### config.mk
export PLATFORM = ihp-sg13g2
export DESIGN_NAME = mem_access_stage
export DESIGN_NICKNAME = d
export VERILOG_FILES = /design/src/rtl/mem_access_stage.sv
export SDC_FILE = /design/constraint.sdc
export NUM_CORES = 1
export LEC_CHECK = 0
export BUFFER_PORTS_ARGS = -buffer_cell sg13g2_buf_2
export CAP_MARGIN = 20
export CORE_MARGIN = 20
export CORE_UTILIZATION = 45
export CTS_BUF_LIST = sg13g2_buf_2 sg13g2_buf_4 sg13g2_buf_8
export CTS_CLUSTER_SIZE = 5
export DETAILED_ROUTE_END_ITERATION = 12
export GPL_TIMING_DRIVEN = 0
export PLACE_DENSITY = 0.9
export SLEW_MARGIN = 20
export SYNTH_ARGS = -nofsm -noshare
export SYNTH_HDL_FRONTEND = slang
export SYNTH_SLANG_ARGS = --single-unit
### constraint.sdc
create_clock -name clk -period 1 [get_ports clk]
set_clock_uncertainty 0.15 [all_clocks]
set_input_delay 0.15 -clock clk [delete_from_list [all_inputs] [get_ports clk]]
set_output_delay 0.15 -clock clk [all_outputs]
set_load 0.05 [all_outputs]
### src/rtl/mem_access_stage.sv
// mem_access_stage: LEGv8 memory stage.
// Holds the EX/MEM pipeline register, resolves conditional branches, and runs a
// ready-handshaked load/store against data memory. Upstream is stalled while an
// access is outstanding. A registered writeback result is presented one cycle
// after the result becomes known.
module mem_access_stage #(
   parameter int unsigned N           = 64,
   parameter int unsigned MEM_TIMEOUT = 15
) (
   input  logic         clk,
   input  logic         reset,

   // Execute-stage results and control
   input  logic         valid_E,
   input  logic         MemRead_E,
   input  logic         MemWrite_E,
   input  logic         RegWrite_E,
   input  logic         MemtoReg_E,
   input  logic         Branch_E,
   input  logic [4:0]   rd_E,
   input  logic [N-1:0] PCBranch_E,
   input  logic [N-1:0] aluResult_E,
   input  logic [N-1:0] writeData_E,
   input  logic         zero_E,

   // Pipeline control back to fetch/execute
   output logic         stall_M,
   output logic         PCSrc_M,
   output logic [N-1:0] PCBranch_M,

   // Data memory port
   output logic         dm_read,
   output logic         dm_write,
   output logic [N-1:0] dm_addr,
   output logic [N-1:0] dm_wdata,
   input  logic         dm_ready,
   input  logic [N-1:0] dm_rdata,

   // Writeback
   output logic         wb_valid,
   output logic         RegWrite_W,
   output logic [4:0]   rd_W,
   output logic [N-1:0] wbData_W,
   output logic         mem_err
);

   // Wide enough to hold 0..MEM_TIMEOUT.
   localparam int unsigned CntW = (MEM_TIMEOUT < 2) ? 1 : $clog2(MEM_TIMEOUT + 1);

   typedef enum logic [0:0] {
      StIdle,
      StAccess
   } state_e;

   state_e          state_q, state_d;
   logic [CntW-1:0] cnt_q, cnt_d;

   // EX/MEM register
   logic            m_valid;
   logic            MemRead_M;
   logic            MemWrite_M;
   logic            RegWrite_M;
   logic            MemtoReg_M;
   logic            Branch_M;
   logic            zero_M;
   logic [4:0]      rd_M;
   logic [N-1:0]    aluResult_M;
   logic [N-1:0]    writeData_M;

   logic            capture;
   logic            mem_op_E;
   logic            in_access;
   logic            timeout;
   logic            illegal_M;
   logic            wb_load_alu;
   logic            wb_load_mem;
   logic            wb_load;
   logic [N-1:0]    wb_data_d;

   // Control decodes; all outputs below come from registered state only.
   always_comb begin
      in_access   = (state_q == StAccess);
      stall_M     = in_access;
      capture     = valid_E & ~in_access;
      mem_op_E    = MemRead_E ^ MemWrite_E;
      timeout     = in_access & ~dm_ready & (cnt_q == CntW'(MEM_TIMEOUT - 1));
      illegal_M   = m_valid & MemRead_M & MemWrite_M;
      PCSrc_M     = m_valid & Branch_M & zero_M;
      dm_read     = in_access & MemRead_M;
      dm_write    = in_access & MemWrite_M;
      dm_addr     = aluResult_M;
      dm_wdata    = writeData_M;
      wb_load_alu = m_valid & ~MemRead_M & ~MemWrite_M;
      wb_load_mem = in_access & dm_ready;
      wb_load     = wb_load_alu | wb_load_mem;
      // Only a completed load with MemtoReg returns memory data.
      wb_data_d   = (wb_load_mem & MemRead_M & MemtoReg_M) ? dm_rdata : aluResult_M;
   end

   // Next-state logic for the access FSM and its timeout counter.
   always_comb begin
      state_d = state_q;
      cnt_d   = cnt_q;
      unique case (state_q)
         StIdle: begin
            cnt_d = '0;
            if (capture && mem_op_E) begin
               state_d = StAccess;
            end
         end
         StAccess: begin
            if (dm_ready || timeout) begin
               state_d = StIdle;
               cnt_d   = '0;
            end else begin
               cnt_d = cnt_q + CntW'(1);
            end
         end
         default: begin
            state_d = StIdle;
            cnt_d   = '0;
         end
      endcase
   end

   // FSM state and counter registers.
   always_ff @(posedge clk or negedge reset) begin
      if (!reset) begin
         state_q <= StIdle;
         cnt_q   <= '0;
      end else begin
         state_q <= state_d;
         cnt_q   <= cnt_d;
      end
   end

   // EX/MEM register: loads only when upstream is not being held off.
   always_ff @(posedge clk or negedge reset) begin
      if (!reset) begin
         m_valid     <= 1'b0;
         MemRead_M   <= 1'b0;
         MemWrite_M  <= 1'b0;
         RegWrite_M  <= 1'b0;
         MemtoReg_M  <= 1'b0;
         Branch_M    <= 1'b0;
         zero_M      <= 1'b0;
         rd_M        <= '0;
         PCBranch_M  <= '0;
         aluResult_M <= '0;
         writeData_M <= '0;
      end else begin
         m_valid <= capture;
         if (capture) begin
            MemRead_M   <= MemRead_E;
            MemWrite_M  <= MemWrite_E;
            RegWrite_M  <= RegWrite_E;
            MemtoReg_M  <= MemtoReg_E;
            Branch_M    <= Branch_E;
            zero_M      <= zero_E;
            rd_M        <= rd_E;
            PCBranch_M  <= PCBranch_E;
            aluResult_M <= aluResult_E;
            writeData_M <= writeData_E;
         end
      end
   end

   // Writeback register: one-cycle valid pulse per retired op.
   always_ff @(posedge clk or negedge reset) begin
      if (!reset) begin
         wb_valid   <= 1'b0;
         RegWrite_W <= 1'b0;
         rd_W       <= '0;
         wbData_W   <= '0;
      end else begin
         wb_valid   <= wb_load;
         RegWrite_W <= wb_load & RegWrite_M;
         if (wb_load) begin
            rd_W     <= rd_M;
            wbData_W <= wb_data_d;
         end
      end
   end

   // Sticky error: illegal read+write op or memory timeout.
   always_ff @(posedge clk or negedge reset) begin
      if (!reset) begin
         mem_err <= 1'b0;
      end else if (illegal_M || timeout) begin
         mem_err <= 1'b1;
      end
   end

endmodule
==> results of run 1 <==
-- area by class of cell --
type,instances,area share
flip-flops and latches,281,0.382
clock buffers,84,0.0541
clock inverters,1,0.000151
plain buffers,36,0.0374
multi-input cells,365,0.177
repair buffers,934,0.349
-- logic make-up (layout without fill, tap and decap cells) --
| kind of cell | count (synthesis) | count (layout) |
|---|---|---|
| buf+inv | 38 | 1055 |
| simple gates | 22 | 22 |
| compound gates | 3 | 3 |
| flops | 281 | 281 |
| xor+xnor | 4 | 4 |
| mux | 336 | 336 |
-- repair_timing --
item,in CTS,in global routing
setup buffers,32,13
endpoints found under the hold margin,273,0
endpoints found under the setup margin,426,631
hold buffers,268,0
pin swaps,3,3
resized for setup,263,33
-- placed cells by master, fill, tap and decap left out, types with 5 or more instances in the layout --
cell type      instances
buf_1                 42
buf_16                58
buf_2                492
buf_4                 50
buf_8                144
dfrbpq_1             271
dfrbpq_2              10
dlygate4sd3_1        268
mux2_1               331
mux2_2                 5
nand2_1                5
nor2_1                 5
-- critical path: stages, from the launching register on --
cell	delay (ns)
dfrbpq_2	0.19
buf_1	0.08
buf_1	0.07
nor2b_2	0.06
buf_8	0.09
buf_8	0.07
buf_16	0.07
buf_16	0.09
buf_16	0.08
buf_16	0.06
buf_16	0.07
buf_16	0.07
mux2_1	0.20
-- through the flow --
| step | setup WS, ns | std cells | setup TNS [ns] | util | total power, mW |
|---|---|---|---|---|---|
| 2_1_floorplan | -0.165 | 684 | -22.33 | - | 28.0 |
| 3_3_place_gp | -2.87 | 1222 | -814.15 | 0.577 | 31.8 |
| 3_5_place_dp | -1.15 | 1309 | -290.23 | 0.591 | 32.0 |
| 4_1_cts | -0.430 | 1691 | -71.04 | 0.778 | 43.2 |
| 5_1_grt | -0.498 | 1701 | -113.48 | 0.789 | 45.7 |
| 6_report | -0.471 | 1701 | -90.11 | 0.789 | 44.8 |
-- state kept, by name, summed over array words and instances, names as in the netlist --
signal / flops
wbData_W: 64
dm_wdata: 64
zero_M: 1
MemWrite_M: 1
wb_valid: 1
RegWrite_M: 1
mem_err: 1
stall_M: 1
RegWrite_W: 1
MemRead_M: 1
rd_W: 5
dm_addr: 64
m_valid: 1
Branch_M: 1
cnt_q: 4
PCBranch_M: 64
rd_M: 5
MemtoReg_M: 1
-- power breakdown --
part / internal (mW) / total, mW / switching (mW)
Combinational: 6.07 / 14.3 / 8.21
Sequential: 19.1 / 20.6 / 1.54
Clock: 6.05 / 9.90 / 3.85
Total: 31.2 / 44.8 / 13.6
-- worst min-delay path by stage --
stage                     startpoint         end  slack (ns)  cells after the start
final                     RegWrite_M  RegWrite_W        0.12                      1
after global routing      RegWrite_M  RegWrite_W        0.13                      1
after CTS                 RegWrite_M  RegWrite_W        0.12                      1
after detailed placement  RegWrite_M  RegWrite_W        0.12                      1
after global placement    RegWrite_M  RegWrite_W        0.12                      1
after floorplan                reset    Branch_M         0.1                      0
-- per-layer routing --
layer	vias to the layer above	part of all wire	wire, µm
Metal5	-	0.0011	91
Metal4	8	0.061	4970
Metal2	5654	0.54	44100
Metal1	4724	-	-
Metal3	561	0.39	31900
==> flow_metrics.py, run 1 <==
metrics = {
    "setup_path": {
        "crit_fanout": 8,
        "rr_endpoint": "dm_addr[10]",
        "cp-start-kind": "flop",
        "crit_end": "dm_addr[10]",
        "crit_path_end_kind": "flop",
        "worstPathRequired_ns": 1.04,
        "reg2reg_from": "stall_M",
        "r2r_cells": 12,
        "r2r_setup_slack_ns": -0.47,
        "crit_start": "stall_M",
        "crit_arrival_ns": 1.51,
        "crit_type": "flop to flop",
    },
    "global_route": {
        "global_route.usage.metal2": 0.401,
        "grt_start_max_net_pins": 17,
        "grt_pass1_wl_um": 106000,
        "grt_pass1_vias": 11003,
        "antenna_found_initial": 0,
        "grtUsageTotal": 0.150,
        "top_usage_layer": "Metal2",
        "use_metal4": 0.0126,
        "grt-ovfl-total": 0,
        "use_metal3": 0.208,
    },
    "sta": {
        "timing.final.crit_share": 1.47,
        "fanout_violations": 1,
        "fin_hold_ws_ns": 0.116,
        "slew_headroom": 0.887,
        "layout_setup_ws_ns": -0.471,
        "max_freq_ghz": 0.680,
        "slew_violations": 0,
        "fin_crit_ns": 1.47,
        "final_hold_viol_count": 0,
        "rsz0062_at_grt": "true",
        "setup_viol": 371,
        "worst_pin_slew_ns": 0.284,
    },
    "power": {
        "powerDensity_mw_per_mm2": 1240,
        "p_leak_nw": 1120,
        "ir_drop_uv": 24900,
    },
    "yosys": {
        "synth_compound_area_frac": 0.00147,
        "synth_area_leader_cell": "dfrbpq_1",
        "synthCells": 684,
        "yosysMostFrequentCell": "mux2_1",
        "synth_seq_area_share": 0.654,
        "synth.area.top_cells": "dfrbpq_1, mux2_1, buf_8",
        "yosys.area_share.simple": 0.00888,
        "ys_types": 19,
        "synth_top_area_frac": 0.654,
        "yosys.area_share.xor_xnor": 0.00276,
        "synthTopCellsByCount": "mux2_1, dfrbpq_1, buf_8",
        "synth_warnings": 1,
        "synth_ff_type": "dfrbpq_1",
        "syn_area_mm2": 0.0210,
        "synth_area_per_cell_um2": 30.8,
        "synth_comb_area_leader": "multiplexers",
        "synth_mux_area_frac": 0.290,
        "synthesis.nets": 955,
        "synth-seq-cells": 281,
    },
    "clock_tree": {
        "cts_buffers": 74,
        "cts.path.max_buffers": 3,
        "clkLatencyLatePin_ns": 0.33,
        "cts_tree": "built",
        "clock_sinks": 281,
        "clock_tree.root_cell": "buf_8",
        "htreeDepth": 4,
        "clk_pin_slew_ns": 0.03,
    },
    "floorplanning": {
        "io_pins": 539,
        "tapCellCount": 0,
        "num_rows": 56,
        "die_x_um": 256,
        "die_area_mm2": 0.0657,
        "die_h_um": 256,
        "fp.coreArea_mm2": 0.0457,
        "start_util": 0.460,
    },
    "routing": {
        "drt_iter0_drc": 916,
        "wl_per_cell_um": 47.6,
        "vias": 10947,
        "drc_errors": 0,
        "dr.pass1.iters": 4,
        "wirelength_um": 81000,
        "antenna_left": 0,
        "vias_per_cell": 6.44,
    },
    "outcome": {
        "status": "finished with violations",
        "violations": "fanout limit, setup timing",
    },
    "hold_path": {
        "min_path_type": "flop to flop",
    },
    "finish": {
        "fin_area_mm2": 0.0361,
        "area_growth_pct": 71.5,
        "seq_area_mm2": 0.0138,
        "n_antenna_cell": 0,
        "filler_cell_count": 1298,
        "drive_gt1_frac": 0.448,
        "fin_nets": 1963,
        "multi_input_area_mm2": 0.00639,
    },
    "placed_design": {
        "dpl-instance-area_mm2": 0.0270,
        "gp_congestion": 0.635,
        "dp_hpwl_um": 46000,
        "portBuffers": 538,
    },
    "run": {
        "cap_violations": 0,
    },
}
(Power assumes the default switching activity.)
==> run 2: changes to the inputs <==
- CORE_UTILIZATION: 45 -> 42
- PLACE_DENSITY: 0.9 -> 0.85
==> run 2 against run 1 <==
Compared with the run above:
- the flow still finishes with violations (fanout limit, setup timing)
- setup slack gained 0.14 ns
- non-clock buffer count grew 10
- die area grew 6.0%
==> flow_metrics.py, run 2 (synthesized netlist as in run 1, its figures left out) <==
metrics = {
    "outcome": {
        "status": "finished with violations",
        "violations": "fanout limit, setup timing",
    },
    "finish": {
        "filler_cell_count": 1610,
        "final_cell_mix": "buf_2, mux2_1, dfrbpq_1, dlygate4sd3_1, buf_8",
        "fin_nets": 1973,
        "area_growth_pct": 73.2,
        "fin_area_mm2": 0.0365,
        "n_antenna_cell": 0,
        "multi_input_area_mm2": 0.00639,
        "fin_cells": 1711,
        "seq_area_mm2": 0.0138,
        "drive_gt1_frac": 0.441,
        "final_common_cell": "buf_2",
    },
    "routing": {
        "vias": 10338,
        "dr.pass1.iters": 4,
        "wl_per_cell_um": 43.2,
        "wl_metal2_um": 41100,
        "metal3_length_um": 29800,
        "vias_per_cell": 6.04,
        "drt_iter0_drc": 563,
        "drc_errors": 0,
        "antenna_left": 0,
        "metal4WireLength_um": 2920,
        "wirelength_um": 73900,
    },
    "setup_path": {
        "crit_path_end_kind": "flop",
        "crit_arrival_ns": 1.38,
        "rr_endpoint": "wbData_W[23]",
        "cp-start-kind": "flop",
        "crit_type": "flop to flop",
        "r2r_setup_slack_ns": -0.33,
        "worstPathRequired_ns": 1.05,
        "crit_fanout": 8,
        "r2r_cells": 8,
        "reg2reg_from": "MemRead_M",
    },
    "floorplanning": {
        "die_x_um": 264,
        "tapCellCount": 0,
        "io_pins": 539,
        "num_rows": 58,
        "start_util": 0.430,
        "fp.coreArea_mm2": 0.0489,
        "die_area_mm2": 0.0696,
        "die_h_um": 264,
    },
    "clock_tree": {
        "clk_pin_slew_ns": 0.03,
        "clkLatencyLatePin_ns": 0.32,
        "cts_buffers": 74,
        "htreeDepth": 4,
        "cts.path.max_buffers": 3,
        "clock_tree.root_cell": "buf_8",
        "clock_sinks": 281,
        "cts_tree": "built",
    },
    "sta": {
        "max_freq_ghz": 0.752,
        "worst_pin_slew_ns": 0.270,
        "rsz0062_at_grt": "true",
        "final_hold_viol_count": 0,
        "timing.final.crit_share": 1.33,
        "layout_setup_ws_ns": -0.330,
        "slew_violations": 0,
        "fin_crit_ns": 1.33,
        "slew_headroom": 0.892,
        "fin_hold_ws_ns": 0.149,
        "fanout_violations": 1,
        "setup_viol": 307,
    },
    "placed_design": {
        "dp_cells": 1307,
        "dpl-instance-area_mm2": 0.0270,
        "portBuffers": 538,
        "dp_hpwl_um": 45400,
        "preCtsSetupSlack_ns": -1.17,
        "gp_congestion": 0.635,
    },
    "power": {
        "p_leak_nw": 1290,
        "powerDensity_mw_per_mm2": 1220,
        "ir_drop_uv": 24800,
    },
    "global_route": {
        "grt_pass1_wl_um": 102000,
        "grt-ovfl-total": 0,
        "antenna_found_initial": 0,
        "grtUsageTotal": 0.134,
        "grt_pass1_vias": 10885,
        "grt_start_max_net_pins": 17,
    },
    "hold_path": {
        "hold_start": "RegWrite_M",
        "holdPathEnd": "RegWrite_W",
        "min_path_type": "flop to flop",
        "min_path_cells": 1,
    },
    "run": {
        "cap_violations": 0,
    },
}
-- run 2: cell types whose count changed in the layout (fill, tap and decap cells not counted), sizes merged --
cell  before  now
buf      786  796
-- run 2: worst max path at each step --
stage | to | from | cells past startpoint | slack [ns]
after floorplan | wbData_W[10] | stall_M | 5 | -0.17
after global placement | wbData_W[13] | reset | 1 | -2.90
after detailed placement | dm_addr[43] | valid_E | 8 | -1.17
after CTS | wbData_W[16] | stall_M | 7 | -0.28
after global routing | wbData_W[55] | MemRead_M | 8 | -0.37
final | wbData_W[23] | MemRead_M | 8 | -0.33
-- run 2: metrics by stage --
stage	utilization	power (mW)	TNS (ns)
floorplan	-	28.0	-22.33
global placement	0.539	31.8	-806.07
detailed placement	0.552	32.1	-261.63
CTS	0.735	43.3	-42.86
global route	0.745	45.4	-85.85
finish	0.745	44.4	-64.64
-- run 2: layout make-up --
type | count | share of cell area
multi-input cells | 365 | 0.175
plain buffers | 34 | 0.0393
clock buffers | 84 | 0.0536
flip-flops and latches | 281 | 0.378
repair buffers | 946 | 0.354
clock inverters | 1 | 0.000149
-- run 2: power breakdown --
group	internal (mW)	total (mW)	switching [mW]
combinational	6.17	14.3	8.10
clock	6.04	9.66	3.62
sequential	19.1	20.5	1.40
total	31.3	44.4	13.1
-- run 2: routing by layer --
metal	share of wire	global-route usage	up-vias
Metal1	-	-	4733
Metal2	0.56	0.354	5262
Metal3	0.40	0.191	343
Metal4	0.040	0.00837	0
Metal5	0	0	-
-- run 2: what timing repair did --
item	4_1_cts	5_1_grt
resized for setup	241	32
endpoints found under the hold margin	272	1
setup buffers	36	20
hold buffers	267	1
cloned	0	0
pin swaps	3	4
setup endpoints to repair	382	575
-- run 2: critical path: stages, from the launching register on --
cell and delay (ns):
dfrbpq_2 0.19, buf_2 0.08, nand2b_1 0.08, o21ai_1 0.16, buf_8 0.15, buf_16 0.09
buf_16 0.07, buf_16 0.07, mux2_1 0.16
==> run 3: changes to the inputs <==
- PLACE_DENSITY: 0.85 -> 0.82
- clock period: 1 -> 1.3 ns (I/O delays scaled with it)
==> run 3 against run 2 <==
Compared with the run above:
- the run still ends with fanout limit, setup timing unresolved
- first-iteration DRC count grew 16%
- die area is the same
- count of clock-buffer cells in the layout decreased by 2
- via count decreased by 4.0%
==> flow_metrics.py, run 3 (synthesized netlist as in run 1, its figures left out) <==
metrics = {
    "outcome": {
        "status": "finished with violations",
        "violations": "fanout limit, setup timing",
    },
    "sta": {
        "worst_pin_slew_ns": 0.283,
        "fanout_violations": 1,
        "fin_crit_ns": 1.33,
        "layout_setup_ws_ns": -0.0326,
        "max_freq_ghz": 0.750,
        "rsz0062_at_grt": "true",
        "slew_violations": 0,
        "setup_viol": 18,
        "timing.final.crit_share": 1.03,
        "final_hold_viol_count": 0,
        "slew_headroom": 0.887,
    },
    "finish": {
        "area_growth_pct": 59.7,
        "utilization": 0.687,
        "n_antenna_cell": 0,
        "final_cell_mix": "buf_2, mux2_1, dfrbpq_1, dlygate4sd3_1, buf_8",
        "final_common_cell": "buf_2",
        "fin_area_mm2": 0.0336,
        "fin_nets": 1918,
        "drive_gt1_frac": 0.431,
    },
    "setup_path": {
        "crit_arrival_ns": 1.38,
        "worstPathRequired_ns": 1.34,
        "crit_path_end_kind": "flop",
        "cp-start-kind": "flop",
        "crit_fanout": 8,
        "crit_type": "flop to flop",
    },
    "global_route": {
        "grt_start_max_net_pins": 17,
        "antenna_found_initial": 0,
        "grt-ovfl-total": 0,
        "grt_pass1_vias": 10342,
        "grtUsageTotal": 0.126,
        "grt_pass1_wl_um": 95800,
    },
    "floorplanning": {
        "start_util": 0.430,
        "die_area_mm2": 0.0696,
        "die_h_um": 264,
        "num_rows": 58,
        "io_pins": 539,
        "die_x_um": 264,
        "fp.coreArea_mm2": 0.0489,
        "tapCellCount": 0,
    },
    "clock_tree": {
        "cts_buffers": 74,
        "cts_tree": "built",
        "clock_sinks": 281,
        "clock_tree.root_cell": "buf_8",
        "htreeDepth": 4,
        "clk_pin_slew_ns": 0.03,
        "clkLatencyLatePin_ns": 0.32,
        "cts.path.max_buffers": 3,
    },
    "placed_design": {
        "dp_hpwl_um": 46200,
        "dpl-instance-area_mm2": 0.0265,
        "gp_congestion": 0.624,
        "portBuffers": 538,
    },
    "power": {
        "ir_drop_uv": 21800,
        "power_mw": 33.0,
        "powerDensity_mw_per_mm2": 982,
        "p_leak_nw": 1370,
    },
    "run": {
        "cap_violations": 0,
    },
    "hold_path": {
        "min_path_type": "input pin to flop",
    },
    "routing": {
        "drt_iter0_drc": 655,
        "dr.pass1.iters": 4,
        "wl_per_cell_um": 42.8,
        "metal4WireLength_um": 2570,
        "antenna_left": 0,
        "vias_per_cell": 6.00,
        "vias": 9926,
        "wirelength_um": 70900,
        "wl_metal2_um": 40400,
        "drc_errors": 0,
        "metal3_length_um": 27900,
    },
}
-- run 3: final cells by class --
class / instances / area [µm²]
fill: 1879 / 15300
buffer: 37 / 947
sequential: 281 / 13800
timing repair buffer: 888 / 10600
multi-input combinational: 365 / 6380
clock inverter: 1 / 5.44
clock buffer: 82 / 1930
-- run 3: critical path, cell delays in order (launching register included) --
cell and delay, ns:
dfrbpq_2 0.21, nand4_1 0.19, buf_8 0.14, buf_16 0.09
buf_16 0.08, buf_16 0.08, mux2_1 0.13, mux2_1 0.14
-- run 3: timing repair --
action,in CTS,in global routing
setup buffers,14,7
setup endpoints to repair,264,124
endpoints found under the hold margin,236,8
hold buffers,235,8
pin swaps,2,2
gates resized for setup,86,42
-- run 3: report_power, final --
part,switching [mW],internal (mW),total [mW]
Combinational,6.01,3.96,9.97
Sequential,1.02,14.6,15.7
Clock,2.76,4.62,7.38
-- run 3: worst paths after layout --
path	end	startpoint	slack, ns	cells past startpoint
setup / recovery	wbData_W[49]	stall_M	-0.03	7
hold / removal	wbData_W[10]	dm_rdata[10]	0.02	3
setup reg to reg	wbData_W[49]	stall_M	-0.03	7
hold reg to reg	RegWrite_W	RegWrite_M	0.14	1
max in group asynchronous	dm_addr[11]	reset	0.04	5
min in group asynchronous	cnt_q[3]	reset	0.16	2
-- run 3: metal layers --
metal / up-vias / GRT usage / part of all wire
Metal4: 0 / 0.00825 / 0.036
Metal3: 269 / 0.177 / 0.39
Metal5: - / 0 / 0
Metal1: 4627 / - / -
Metal2: 5030 / 0.337 / 0.57
-- run 3: per-stage QoR --
step	setup WS (ns)	hold slack, ns	TNS, ns	std cells
2_1_floorplan	0.0193	0.104	0	684
3_3_place_gp	-2.66	0.116	-706.71	1222
3_5_place_dp	-0.749	0.121	-126.86	1308
4_1_cts	-0.0158	0.0000998	-0.184	1640
5_1_grt	-0.0993	-0.00116	-3.38	1654
6_report	-0.0326	0.0194	-0.148	1654
